**config.mk**
```make
export PLATFORM = ihp-sg13g2
export DESIGN_NAME = plab4_net_mux
export DESIGN_NICKNAME = d
export VERILOG_FILES = /design/src/rtl/plab4_net_mux.sv
export SDC_FILE = /design/constraint.sdc
export NUM_CORES = 1
export LEC_CHECK = 0
export ABC_AREA = 1
export CAP_MARGIN = 20
export CORE_ASPECT_RATIO = 2
export CORE_UTILIZATION = 35
export DETAILED_ROUTE_END_ITERATION = 10
export DONT_BUFFER_PORTS = 1
export GPL_TIMING_DRIVEN = 0
export HOLD_SLACK_MARGIN = 0.06
export PLACE_DENSITY = 0.51
export SETUP_SLACK_MARGIN = 0.02
export SYNTH_ARGS = -nofsm -noshare
export SYNTH_HDL_FRONTEND = slang
export SYNTH_SLANG_ARGS = --single-unit
```
**constraint.sdc**
```tcl
create_clock -name clk -period 3.03 [get_ports clk]
set_clock_uncertainty 0.05 [all_clocks]
set_input_delay 0.4545 -clock clk [delete_from_list [all_inputs] [get_ports clk]]
set_output_delay 0.4545 -clock clk [all_outputs]
set_load 0.1 [all_outputs]
```
**src/rtl/plab4_net_mux.sv**
```systemverilog
// plab4_net_mux: merges two per-domain val/rdy message streams into one
// output stream. A round-robin arbiter picks at most one domain per cycle
// and the winner's message lands in a single-entry registered buffer. The
// buffered message carries a domain tag so responses can be routed back.
//
// Handshake rule for every port pair: a transfer happens on a rising clock
// edge exactly when val and rdy are both high during the preceding cycle.
// A source that raises val must hold val and its message stable until it
// sees rdy; rdy may rise or fall freely and never depends on message
// contents.

module plab4_net_mux #(
   parameter int p_msg_cnbits = 32,
   parameter int p_msg_dnbits = 32
) (
   input  logic                    clk,
   input  logic                    reset,

   input  logic                    in_val_d1,
   output logic                    in_rdy_d1,
   input  logic [p_msg_cnbits-1:0] in_msg_control_d1,
   input  logic [p_msg_dnbits-1:0] in_msg_data_d1,

   input  logic                    in_val_d2,
   output logic                    in_rdy_d2,
   input  logic [p_msg_cnbits-1:0] in_msg_control_d2,
   input  logic [p_msg_dnbits-1:0] in_msg_data_d2,

   output logic                    out_val,
   input  logic                    out_rdy,
   output logic [p_msg_cnbits-1:0] out_msg_control,
   output logic [p_msg_dnbits-1:0] out_msg_data,
   output logic                    domain
);

   // Buffer and arbitration state
   logic                    full;
   logic                    buf_dom;
   logic [p_msg_cnbits-1:0] buf_ctrl;
   logic [p_msg_dnbits-1:0] buf_data;
   logic                    prio;       // 0: d1 wins a tie, 1: d2 wins

   // Combinational control
   logic                    can_accept;
   logic                    grant_d1;
   logic                    grant_d2;
   logic                    in_fire;
   logic                    out_fire;
   logic [p_msg_cnbits-1:0] sel_ctrl;
   logic [p_msg_dnbits-1:0] sel_data;

   // Round-robin grant; the buffer may take a message when empty or draining
   always_comb begin
      can_accept = !full || out_rdy;
      grant_d1   = 1'b0;
      grant_d2   = 1'b0;
      if (can_accept) begin
         if (in_val_d1 && in_val_d2) begin
            grant_d1 = !prio;
            grant_d2 = prio;
         end else begin
            grant_d1 = in_val_d1;
            grant_d2 = in_val_d2;
         end
      end
   end

   // Ready is forced low while reset is held so nothing is offered then
   always_comb begin
      in_rdy_d1 = !reset && grant_d1;
      in_rdy_d2 = !reset && grant_d2;
      in_fire   = (in_val_d1 && in_rdy_d1) || (in_val_d2 && in_rdy_d2);
      out_fire  = full && out_rdy;
   end

   // Masked select: the ungranted domain's fields are zeroed before the
   // mux so they cannot leak into the buffer even transiently
   always_comb begin
      sel_ctrl = ({p_msg_cnbits{grant_d1}} & in_msg_control_d1)
               | ({p_msg_cnbits{grant_d2}} & in_msg_control_d2);
      sel_data = ({p_msg_dnbits{grant_d1}} & in_msg_data_d1)
               | ({p_msg_dnbits{grant_d2}} & in_msg_data_d2);
   end

   // Buffer: fill on input handshake (even while draining), scrub on a
   // drain without refill, hold otherwise
   always_ff @(posedge clk or posedge reset) begin
      if (reset) begin
         full     <= 1'b0;
         buf_dom  <= 1'b0;
         buf_ctrl <= '0;
         buf_data <= '0;
      end else if (in_fire) begin
         full     <= 1'b1;
         buf_dom  <= grant_d2;
         buf_ctrl <= sel_ctrl;
         buf_data <= sel_data;
      end else if (out_fire) begin
         full     <= 1'b0;
         buf_dom  <= 1'b0;
         buf_ctrl <= '0;
         buf_data <= '0;
      end
   end

   // Priority pointer flips on every accepted message only
   always_ff @(posedge clk or posedge reset) begin
      if (reset) begin
         prio <= 1'b0;
      end else if (in_fire) begin
         prio <= ~prio;
      end
   end

   // Outputs come straight from registers
   always_comb begin
      out_val         = full;
      domain          = buf_dom;
      out_msg_control = buf_ctrl;
      out_msg_data    = buf_data;
   end

endmodule

```
== Yosys cells after proc, flatten, opt, wreduce, memory -nomap -nowiden ==
Index checks and enable logic that the tools add are counted.

* Register bits after elaboration: 67
* Output and inout bits: 68
* Logic and storage cells: 34
* Input bits: 133

* Reductions and logical operators: 12
* Multiplexer cells: 10
* Bitwise operators: 7

{| class="wikitable"
|+ Operator list
! kind !! count
|-
| AND 32 bit || 4
|-
| 2-to-1 mux 32 bit || 3
|-
| bitwise OR 32 bit || 2
|-
| 2-to-1 mux 1 bit || 7
|-
| logical AND 1 bit || 6
|-
| logical NOT 1 bit || 3
|-
| logical OR 1 bit || 2
|-
| nonzero test 2 bit || 1
|-
| NOT 1 bit || 1
|}

== Logic depth before layout (Yosys ltp) ==
Gate-level depths: netlist of run 1.

* Depth in word-level cells: 7
* Depth in mapped cells: 9
* Gate-level depth less buffers: 6

== Worst setup path after synthesis of run 1 ==
Ideal clock, no wire load.

* Path kind: input to output
* Start: in reset
* End: out in_rdy_d1
* Path buffers: 3
* Setup slack: 209 ps
* Cell stages on the path: 6
* Required time: 2525 ps
* Data arrival time: 2317 ps
* Cells stage by stage: inv_1 nand3_1 buf_2 buf_8 buf_2 inv_1

* Cells in the longest elaborated chain, start to end: 2

{| class="wikitable"
|+ RTL lines
! item !! RTL line !! source
|-
| from (decl) || 17 || <nowiki>input logic reset,</nowiki>
|-
| logical NOT 1 bit (no line) || n/a ||
|-
| logical AND 1 bit || 70 || <nowiki>in_rdy_d1 = !reset && grant_d1;</nowiki>
|-
| to (decl) || 20 || <nowiki>output logic in_rdy_d1,</nowiki>
|}

Every way passes these cells.

== Final worst setup path of run 1 ==
Ends and elaborated chain as after synthesis.

==> flow_metrics.tcl, run 1 <==
set metrics [dict create \
    outcome "finished with violations" \
    violations "max-fanout violations" \
    setup_viol_count_final 0 \
    hp-class "register to register" \
    cts_tree "built" \
    cp.required_ns 2.53 \
    path_buf_inv 8 \
    nets 655 \
    worst_ep_arrival_time_ns 1.95 \
    area_growth_syn_to_layout_pct 17.7 \
    slew_viol_final 0 \
    first_global_vias 3571 \
    drv_fanout 1 \
    track_usage_pct 9.09 \
    fmax_ghz 0.407 \
    routedWlPerCell_um 38.5 \
    syn_nets 583 \
    slew_headroom_pct 80.4 \
    clock_latency_ns 0.29 \
    rsz0062_at_grt "false" \
    post_cts_resize_count 0 \
    path_clk_slew_ns 0.03 \
    io_buffers 0 \
    routed-via-count 3410 \
    wl_um 20500 \
    drv_cap 0 \
    h-tree-depth 4 \
    crit_type "input pin to output pin" \
    dp_cells 499 \
    syn_avg_cell_area_um2 15.1 \
    numCtsBuffers 17 \
    hold_viol_final 0 \
    slowest_stage "inv_1" \
    p_leak_uw 0.714 \
    tightest_slew_ns 0.492 \
    ys_warn_count 1 \
    core-area_mm2 0.0189 \
    clock_path_buffers 2 \
    synth_cells 450 \
    ir_drop_mv 3.96 \
    die_w_um 134 \
    row_count 51 \
    route.detailed.drc 0 \
    reg2reg_depth 9 \
    diodes 0 \
    start_util_pct 36.0 \
    period_needed_ns 2.46 \
    slowest_delay_ns 0.32 \
    post-cts-setup-buffer-count 0 \
    grt_pass1_wl_um 29400 \
    gp_congestion 0.586 \
    cts_sinks 67 \
    synth_area_mm2 0.00680 \
    crit_cells 9 \
    ios 201 \
    finalNonFillerCells 533 \
    dp_hpwl_um 17000 \
    ys_seq_area_share_pct 48.2 \
    grt_start_max_net_pins 17 \
    dr.pass1.iters 4 \
    fin_crit_sh_pct 81.0 \
    final_util_pct 42.4 \
    end_kind "output pin" \
    drt_iter0_markers 167 \
    power_density_mw_per_mm2 522 \
    synth.distinct_cells 15 \
    drive_above_1_share_pct 8.44 \
    hold_ws_ns 0.281 \
    die_h_um 232 \
    antenna_left 0 \
    path_common_cell "buf_1" \
    ys_ff_latch 67 \
    cp_top_family "buffers and inverters" \
    critical_path.max_fanout 8 \
    power.total_uw 4180 \
    via_per_inst 6.40 \
    grt_antenna_before_repair 0 \
    setup-tns-final_ns 0 \
    hold_depth 2 \
    synth-main-ff-cell "dfrbpq_1" \
    tapCellCount 0 \
    holdBufCountCts 0 \
    crit_path_cell_trace "inv_1, buf_1, buf_1, nand3_1, buf_2, buf_8, buf_1, buf_2, inv_1" \
    cp-start-kind "input pin" \
    dieArea_mm2 0.0310 \
    cts_root_buf "buf_8" \
    overflow 0 \
]
[flip-flops by register name (all words and copies together) (netlist names)]
register / count
out_msg_data: 32
prio: 1
domain: 1
out_msg_control: 32
out_val: 1
[metal layers]
layer   up-vias  track usage [%]  wire (µm)
Metal1     1750                -          -
Metal2     1619             23.3      11100
Metal3       41             13.9       9130
Metal4        0            0.117        245
Metal5        -                0          0
[tightest hold or removal path, delay by kind of cell, from the launching register on]
| family | cells | cell delay [ns] |
|---|---|---|
| flip-flops | 1 | 0.18 |
| buffers and inverters | 1 | 0.06 |
| XOR/XNOR | 1 | 0.06 |
[path summary, 6_finish.rpt]
check / to / slack (ns) / from
max in group asynchronous: out_msg_data[18] / 1.87 / reset
min in group asynchronous: out_msg_control[27] / 0.49 / reset
setup reg to reg: out_msg_data[28] / 1.10 / out_val
hold / removal: prio / 0.28 / prio
setup / recovery: in_rdy_d1 / 0.57 / reset
hold reg to reg: prio / 0.28 / prio
[cell type report]
cell class                 instances  area, µm²
fill                            1232      10900
sequential                        67       3280
multi-input combinational        333       3030
clock buffer                      17        749
buffer                            44        461
timing repair buffer              53        385
clock inverter                    13       70.8
inverter                           6       32.7
[report_power, final]
group / internal (µW) / total (µW) / switching, µW
clock network: 802 / 1140 / 338
registers: 1540 / 2500 / 956
logic: 219 / 544 / 325
total: 2570 / 4180 / 1620
[layout by cell type (no fill, tap or decap), drive strengths merged]
master / n
nand2b: 1
a21oi: 2
dfrbpq: 67
nand3: 3
nand4: 65
buf: 114
nand2: 69
nor2b: 128
xnor2: 1
inv: 19
o21ai: 64
[synthesized netlist by cell type, types with 2 or more instances]
| cell type | n | share of area, % |
|---|---|---|
| inv_1 | 6 | 0.48 |
| nand4_1 | 65 | 10 |
| dfrbpq_1 | 67 | 48 |
| nor2b_1 | 128 | 17 |
| buf_2 | 17 | 2.3 |
| a21oi_1 | 2 | 0.27 |
| nand3_1 | 3 | 0.40 |
| buf_1 | 18 | 1.9 |
| buf_8 | 5 | 1.7 |
| buf_4 | 4 | 0.85 |
| o21ai_1 | 64 | 8.5 |
| nand2_1 | 68 | 7.3 |
[per-stage QoR]
step,instance area (µm²),setup slack [ns]
global route,8010,0.433
CTS,7980,0.503
floorplan,6800,0.209
finish,8010,0.575
global placement,6800,-0.373
detailed placement,7160,0.515
[cell families (layout without fill, tap and decap cells)]
group,Yosys count,after routing,share of synthesized area [%]
XOR/XNOR,1,1,0.213
AO/OA/AOI/OAI,66,66,8.80
AND/OR/NAND/NOR,266,266,35.5
buffers and inverters,50,133,7.25
flip-flops,67,67,48.2
(Power assumes the default switching activity.)
==> inputs of run 2 (changes only) <==
Clock period 3.03 ns to 2.26 ns, I/O delays scaled along.
==> flow_metrics.tcl, run 2 (synthesized netlist as in run 1, its figures left out) <==
set metrics [dict create \
    core-area_mm2 0.0189 \
    cts_sinks 67 \
    dr.pass1.iters 4 \
    clock_path_buffers 2 \
    antenna_left 0 \
    worst_ep_arrival_time_ns 1.72 \
    power_density_mw_per_mm2 697 \
    numCtsBuffers 17 \
    outcome "finished with violations" \
    routed-via-count 3380 \
    routedWlPerCell_um 38.1 \
    h-tree-depth 4 \
    use_metal3_pct 13.4 \
    wl_um 20300 \
    grt_start_max_net_pins 17 \
    grt_pass1_wl_um 28800 \
    track_usage_pct 8.92 \
    dieArea_mm2 0.0310 \
    drv_cap 0 \
    area_growth_syn_to_layout_pct 18.0 \
    drt_iter0_markers 186 \
    via_per_inst 6.34 \
    clkPwrFrac_pct 27.1 \
    row_count 51 \
    dpl_cell_area_mm2 0.00718 \
    hp-class "input pin to register" \
    use_metal4_pct 0 \
    rsz0062_at_grt "false" \
    r2r_start "out_val" \
    slew_headroom_pct 80.9 \
    nets 655 \
    drv_fanout 1 \
    use_metal2_pct 23.3 \
    tapCellCount 0 \
    power_switching_uw 2160 \
    layout_common_cells "nor2b_1, buf_1, nand2_1" \
    drive_above_1_share_pct 9.38 \
    reg2reg_to "out_msg_data[22]" \
    ir_drop_mv 5.93 \
    fillers 1198 \
    final_common_cell "nor2b_1" \
    path_clk_slew_ns 0.03 \
    period_needed_ns 2.11 \
    io_buffers 0 \
    ios 201 \
    cts_root_buf "buf_8" \
    clock_latency_ns 0.29 \
    postLayoutCellArea_mm2 0.00803 \
    multi_input_area_mm2 0.00303 \
    violations "max-fanout violations" \
    switching_share_pct 38.5 \
    fmax_ghz 0.474 \
    cts_tree "built" \
    grt_antenna_before_repair 0 \
    overflow 0 \
    tightest_slew_ns 0.480 \
    cp.required_ns 1.87 \
    regToRegSetupSlack_ns 0.38 \
    reg2reg_depth 10 \
    hold_ws_ns 0.205 \
    critical_path.max_fanout 8 \
    power.internal_uw 3440 \
    setup-tns-final_ns 0 \
    hp-start "in_msg_control_d2[8]" \
    dp_hpwl_um 16900 \
    die_w_um 134 \
    setup_viol_count_final 0 \
    slew_viol_final 0 \
    grt_busiest_layer "Metal2" \
    first_global_vias 3442 \
    holdBufCountCts 0 \
    gp_congestion 0.577 \
    min_to "out_msg_control[8]" \
    power_frac_seq_pct 59.8 \
    route.detailed.drc 0 \
    crit_type "input pin to output pin" \
    layout.area.seq_mm2 0.00328 \
    cp-start-kind "input pin" \
    hold_depth 3 \
    p_comb_share_pct 13.0 \
    hold_viol_final 0 \
    end_kind "output pin" \
    p_leak_uw 0.720 \
    start_util_pct 36.0 \
    diodes 0 \
    die_h_um 232 \
    fin_crit_sh_pct 93.3 \
]
run 2: cell types whose count changed in the layout (fill, tap and decap cells not counted):
| cell | previous run | this run |
|---|---|---|
| buf_1 | 71 | 69 |
| buf_2 | 17 | 18 |
| buf_4 | 4 | 5 |
| inv_1 | 19 | 16 |
| inv_2 | 0 | 1 |
| inv_4 | 0 | 2 |
run 2: worst max-delay path by stage:
stage / startpoint / to / slack (ns) / cells past startpoint
global placement: reset / in_rdy_d2 / -0.18 / 5
CTS: reset / in_rdy_d2 / 0.05 / 10
floorplan: reset / in_rdy_d1 / 0.23 / 6
finish: reset / in_rdy_d2 / 0.15 / 10
global route: reset / in_rdy_d2 / 0.03 / 10
detailed placement: reset / out_msg_data[28] / -0.35 / 14
run 2: layer usage:
layer	part of all wire, %	routed length, µm	vias to the layer above
Metal1	-	-	1741
Metal3	45	9100	42
Metal4	0.94	191	0
Metal2	54	11000	1597
Metal5	0	0	-
run 2: repair_timing:
item / CTS / global route
endpoints found under the setup margin: 17 / 1
setup buffers: 0 / 0
resized for setup: 5 / 2
run 2: power by group through the flow:
stage               clock network, µW  logic, µW  registers [µW]
finish                           1520        729            3350
global route                     1600        820            3380
CTS                              1540        735            3360
detailed placement                  0        731            3380
global placement                    0        653            3380
floorplan                           0        510            3280
run 2: cell type report:
type,count,area share [%]
Buffer,44,5.74
Clock buffer,17,9.33
Clock inverter,13,0.881
Inverter,6,0.565
Multi-Input combinational cell,333,37.7
Sequential cell,67,40.9
Timing Repair Buffer,53,4.90
run 2: worst max-delay path, stage by stage:
cell and delay (ns):
inv_2 0.02, buf_1 0.12, buf_1 0.19, buf_4 0.18, buf_2 0.16, nand3_1 0.10
buf_2 0.14, buf_1 0.13, buf_1 0.18, inv_4 0.16
run 2: stage by stage:
step,total power [µW],setup WS (ns),std cells,utilization [%]
final,5600,0.152,533,42.5
after global routing,5800,0.0310,533,42.5
after CTS,5640,0.0467,531,42.4
after detailed placement,4110,-0.347,501,38.0
after global placement,4030,-0.179,450,36.1
after floorplan,3790,0.225,450,-
==> inputs of run 3 (changes only) <==
Settings changed: CTS_BUF_LIST from default to sg13g2_buf_2 sg13g2_buf_4 sg13g2_buf_8.
==> flow_metrics.tcl, run 3 (synthesized netlist as in run 1, its figures left out) <==
set metrics [dict create \
    drt_iter0_markers 190 \
    nets 655 \
    routedWlPerCell_um 38.1 \
    hold_ws_ns 0.268 \
    die_h_um 232 \
    overflow 0 \
    grt_start_max_net_pins 17 \
    core-area_mm2 0.0189 \
    path_clk_slew_ns 0.03 \
    drv_cap 0 \
    crit_type "input pin to output pin" \
    gp_congestion 0.577 \
    hold_viol_final 0 \
    cts_sinks 67 \
    slowest_stage "buf_2" \
    crit_path_cell_trace "inv_2, buf_1, buf_1, buf_2, buf_2, nand3_1, buf_2, buf_1, buf_1, inv_4" \
    clock_path_buffers 2 \
    tapCellCount 0 \
    holdBufCountCts 0 \
    use_metal2_pct 23.3 \
    wl_metal4_um 192 \
    violations "max-fanout violations" \
    die_w_um 134 \
    hp-start "out_rdy" \
    dp_hpwl_um 16900 \
    outcome "finished with violations" \
    regToRegSetupSlack_ns 0.38 \
    drive_above_1_share_pct 9.57 \
    dp_cells 501 \
    fmax_ghz 0.468 \
    grt_antenna_before_repair 0 \
    final_common_cell "nor2b_1" \
    dr.pass1.iters 4 \
    worst_slack_ns 0.123 \
    worst_ep_arrival_time_ns 1.75 \
    finalNonFillerCells 533 \
    critical_path.max_fanout 8 \
    r2r_start "out_val" \
    setup_viol_count_final 0 \
    io_buffers 0 \
    track_usage_pct 8.89 \
    hold_depth 2 \
    path_common_cell "buf_1" \
    reg2reg_to "out_msg_data[24]" \
    routed-via-count 3388 \
    rsz0062_at_grt "true" \
    ir_drop_mv 5.59 \
    via_per_inst 6.36 \
    grt_busiest_layer "Metal2" \
    hp-class "input pin to register" \
    grt_pass1_wl_um 28700 \
    fin_crit_sh_pct 94.6 \
    clock_latency_ns 0.23 \
    use_metal3_pct 13.3 \
    cp.required_ns 1.87 \
    dieArea_mm2 0.0310 \
    area_growth_syn_to_layout_pct 12.9 \
    use_metal4_pct 0 \
    antenna_left 0 \
    drv_fanout 1 \
    ios 201 \
    h-tree-depth 4 \
    diodes 0 \
    first_global_vias 3444 \
    reg2reg_depth 9 \
    post-place-ws_ns -0.347 \
    cp-start-kind "input pin" \
    cts_root_buf "buf_8" \
    layout.area.seq_mm2 0.00328 \
    fillers 1224 \
    slew_headroom_pct 80.9 \
    metal3_length_um 9070 \
    slowest_delay_ns 0.19 \
    layout_common_cells "nor2b_1, buf_1, nand2_1" \
    wl_um 20300 \
    wl_metal2_um 11000 \
    min_to "out_val" \
    start_util_pct 36.0 \
    period_needed_ns 2.14 \
    p_leak_uw 0.731 \
    power_density_mw_per_mm2 651 \
    slew_viol_final 0 \
    row_count 51 \
    tightest_slew_ns 0.478 \
    numCtsBuffers 17 \
    multi_input_area_mm2 0.00303 \
    cts_tree "built" \
    end_kind "output pin" \
    final_util_pct 40.7 \
    route.detailed.drc 0 \
]
run 3: timing repair:
| action | 4_1_cts | 5_1_grt |
|---|---|---|
| resized for setup | 5 | 2 |
| setup buffers | 0 | 0 |
| endpoints found under the setup margin | 42 | 33 |
run 3: how the worst max path moves through the flow:
stage                       endpoint   from  slack, ns
global route               in_rdy_d2  reset      0.004
finish                     in_rdy_d2  reset       0.12
detailed placement  out_msg_data[28]  reset      -0.35
CTS                        in_rdy_d2  reset       0.05
global placement           in_rdy_d2  reset      -0.18
floorplan                  in_rdy_d1  reset       0.23
run 3: cell type report:
class,count,share of cell area (%)
timing repair buffer,53,5.08
inverter,6,0.591
clock inverter,13,0.922
buffer,44,6.00
clock buffer,17,5.22
sequential,67,42.7
multi-input combinational,333,39.4
run 3: per-stage QoR:
step	area [µm²]	power (µW)	TNS, ns
2_1_floorplan	6810	3790	0
3_3_place_gp	6810	4030	-0.336
3_5_place_dp	7180	4110	-13.83
4_1_cts	7660	5030	0
5_1_grt	7680	5190	0
6_report	7680	5000	0
run 3: power breakdown:
group,switching (µW),internal (µW)
registers,1280,2070
clock network,359,564
logic,433,296
run 3: per-layer routing:
metal | share of wire (%) | vias up
Metal1 | - | 1740
Metal2 | 54 | 1601
Metal3 | 45 | 47
Metal4 | 0.95 | 0
Metal5 | 0 | -
run 3: worst max-delay path: cells and delay by family:
family | cells | cell delay, ns
buffers and inverters | 9 | 1.30
and+or+nand+nor | 1 | 0.10
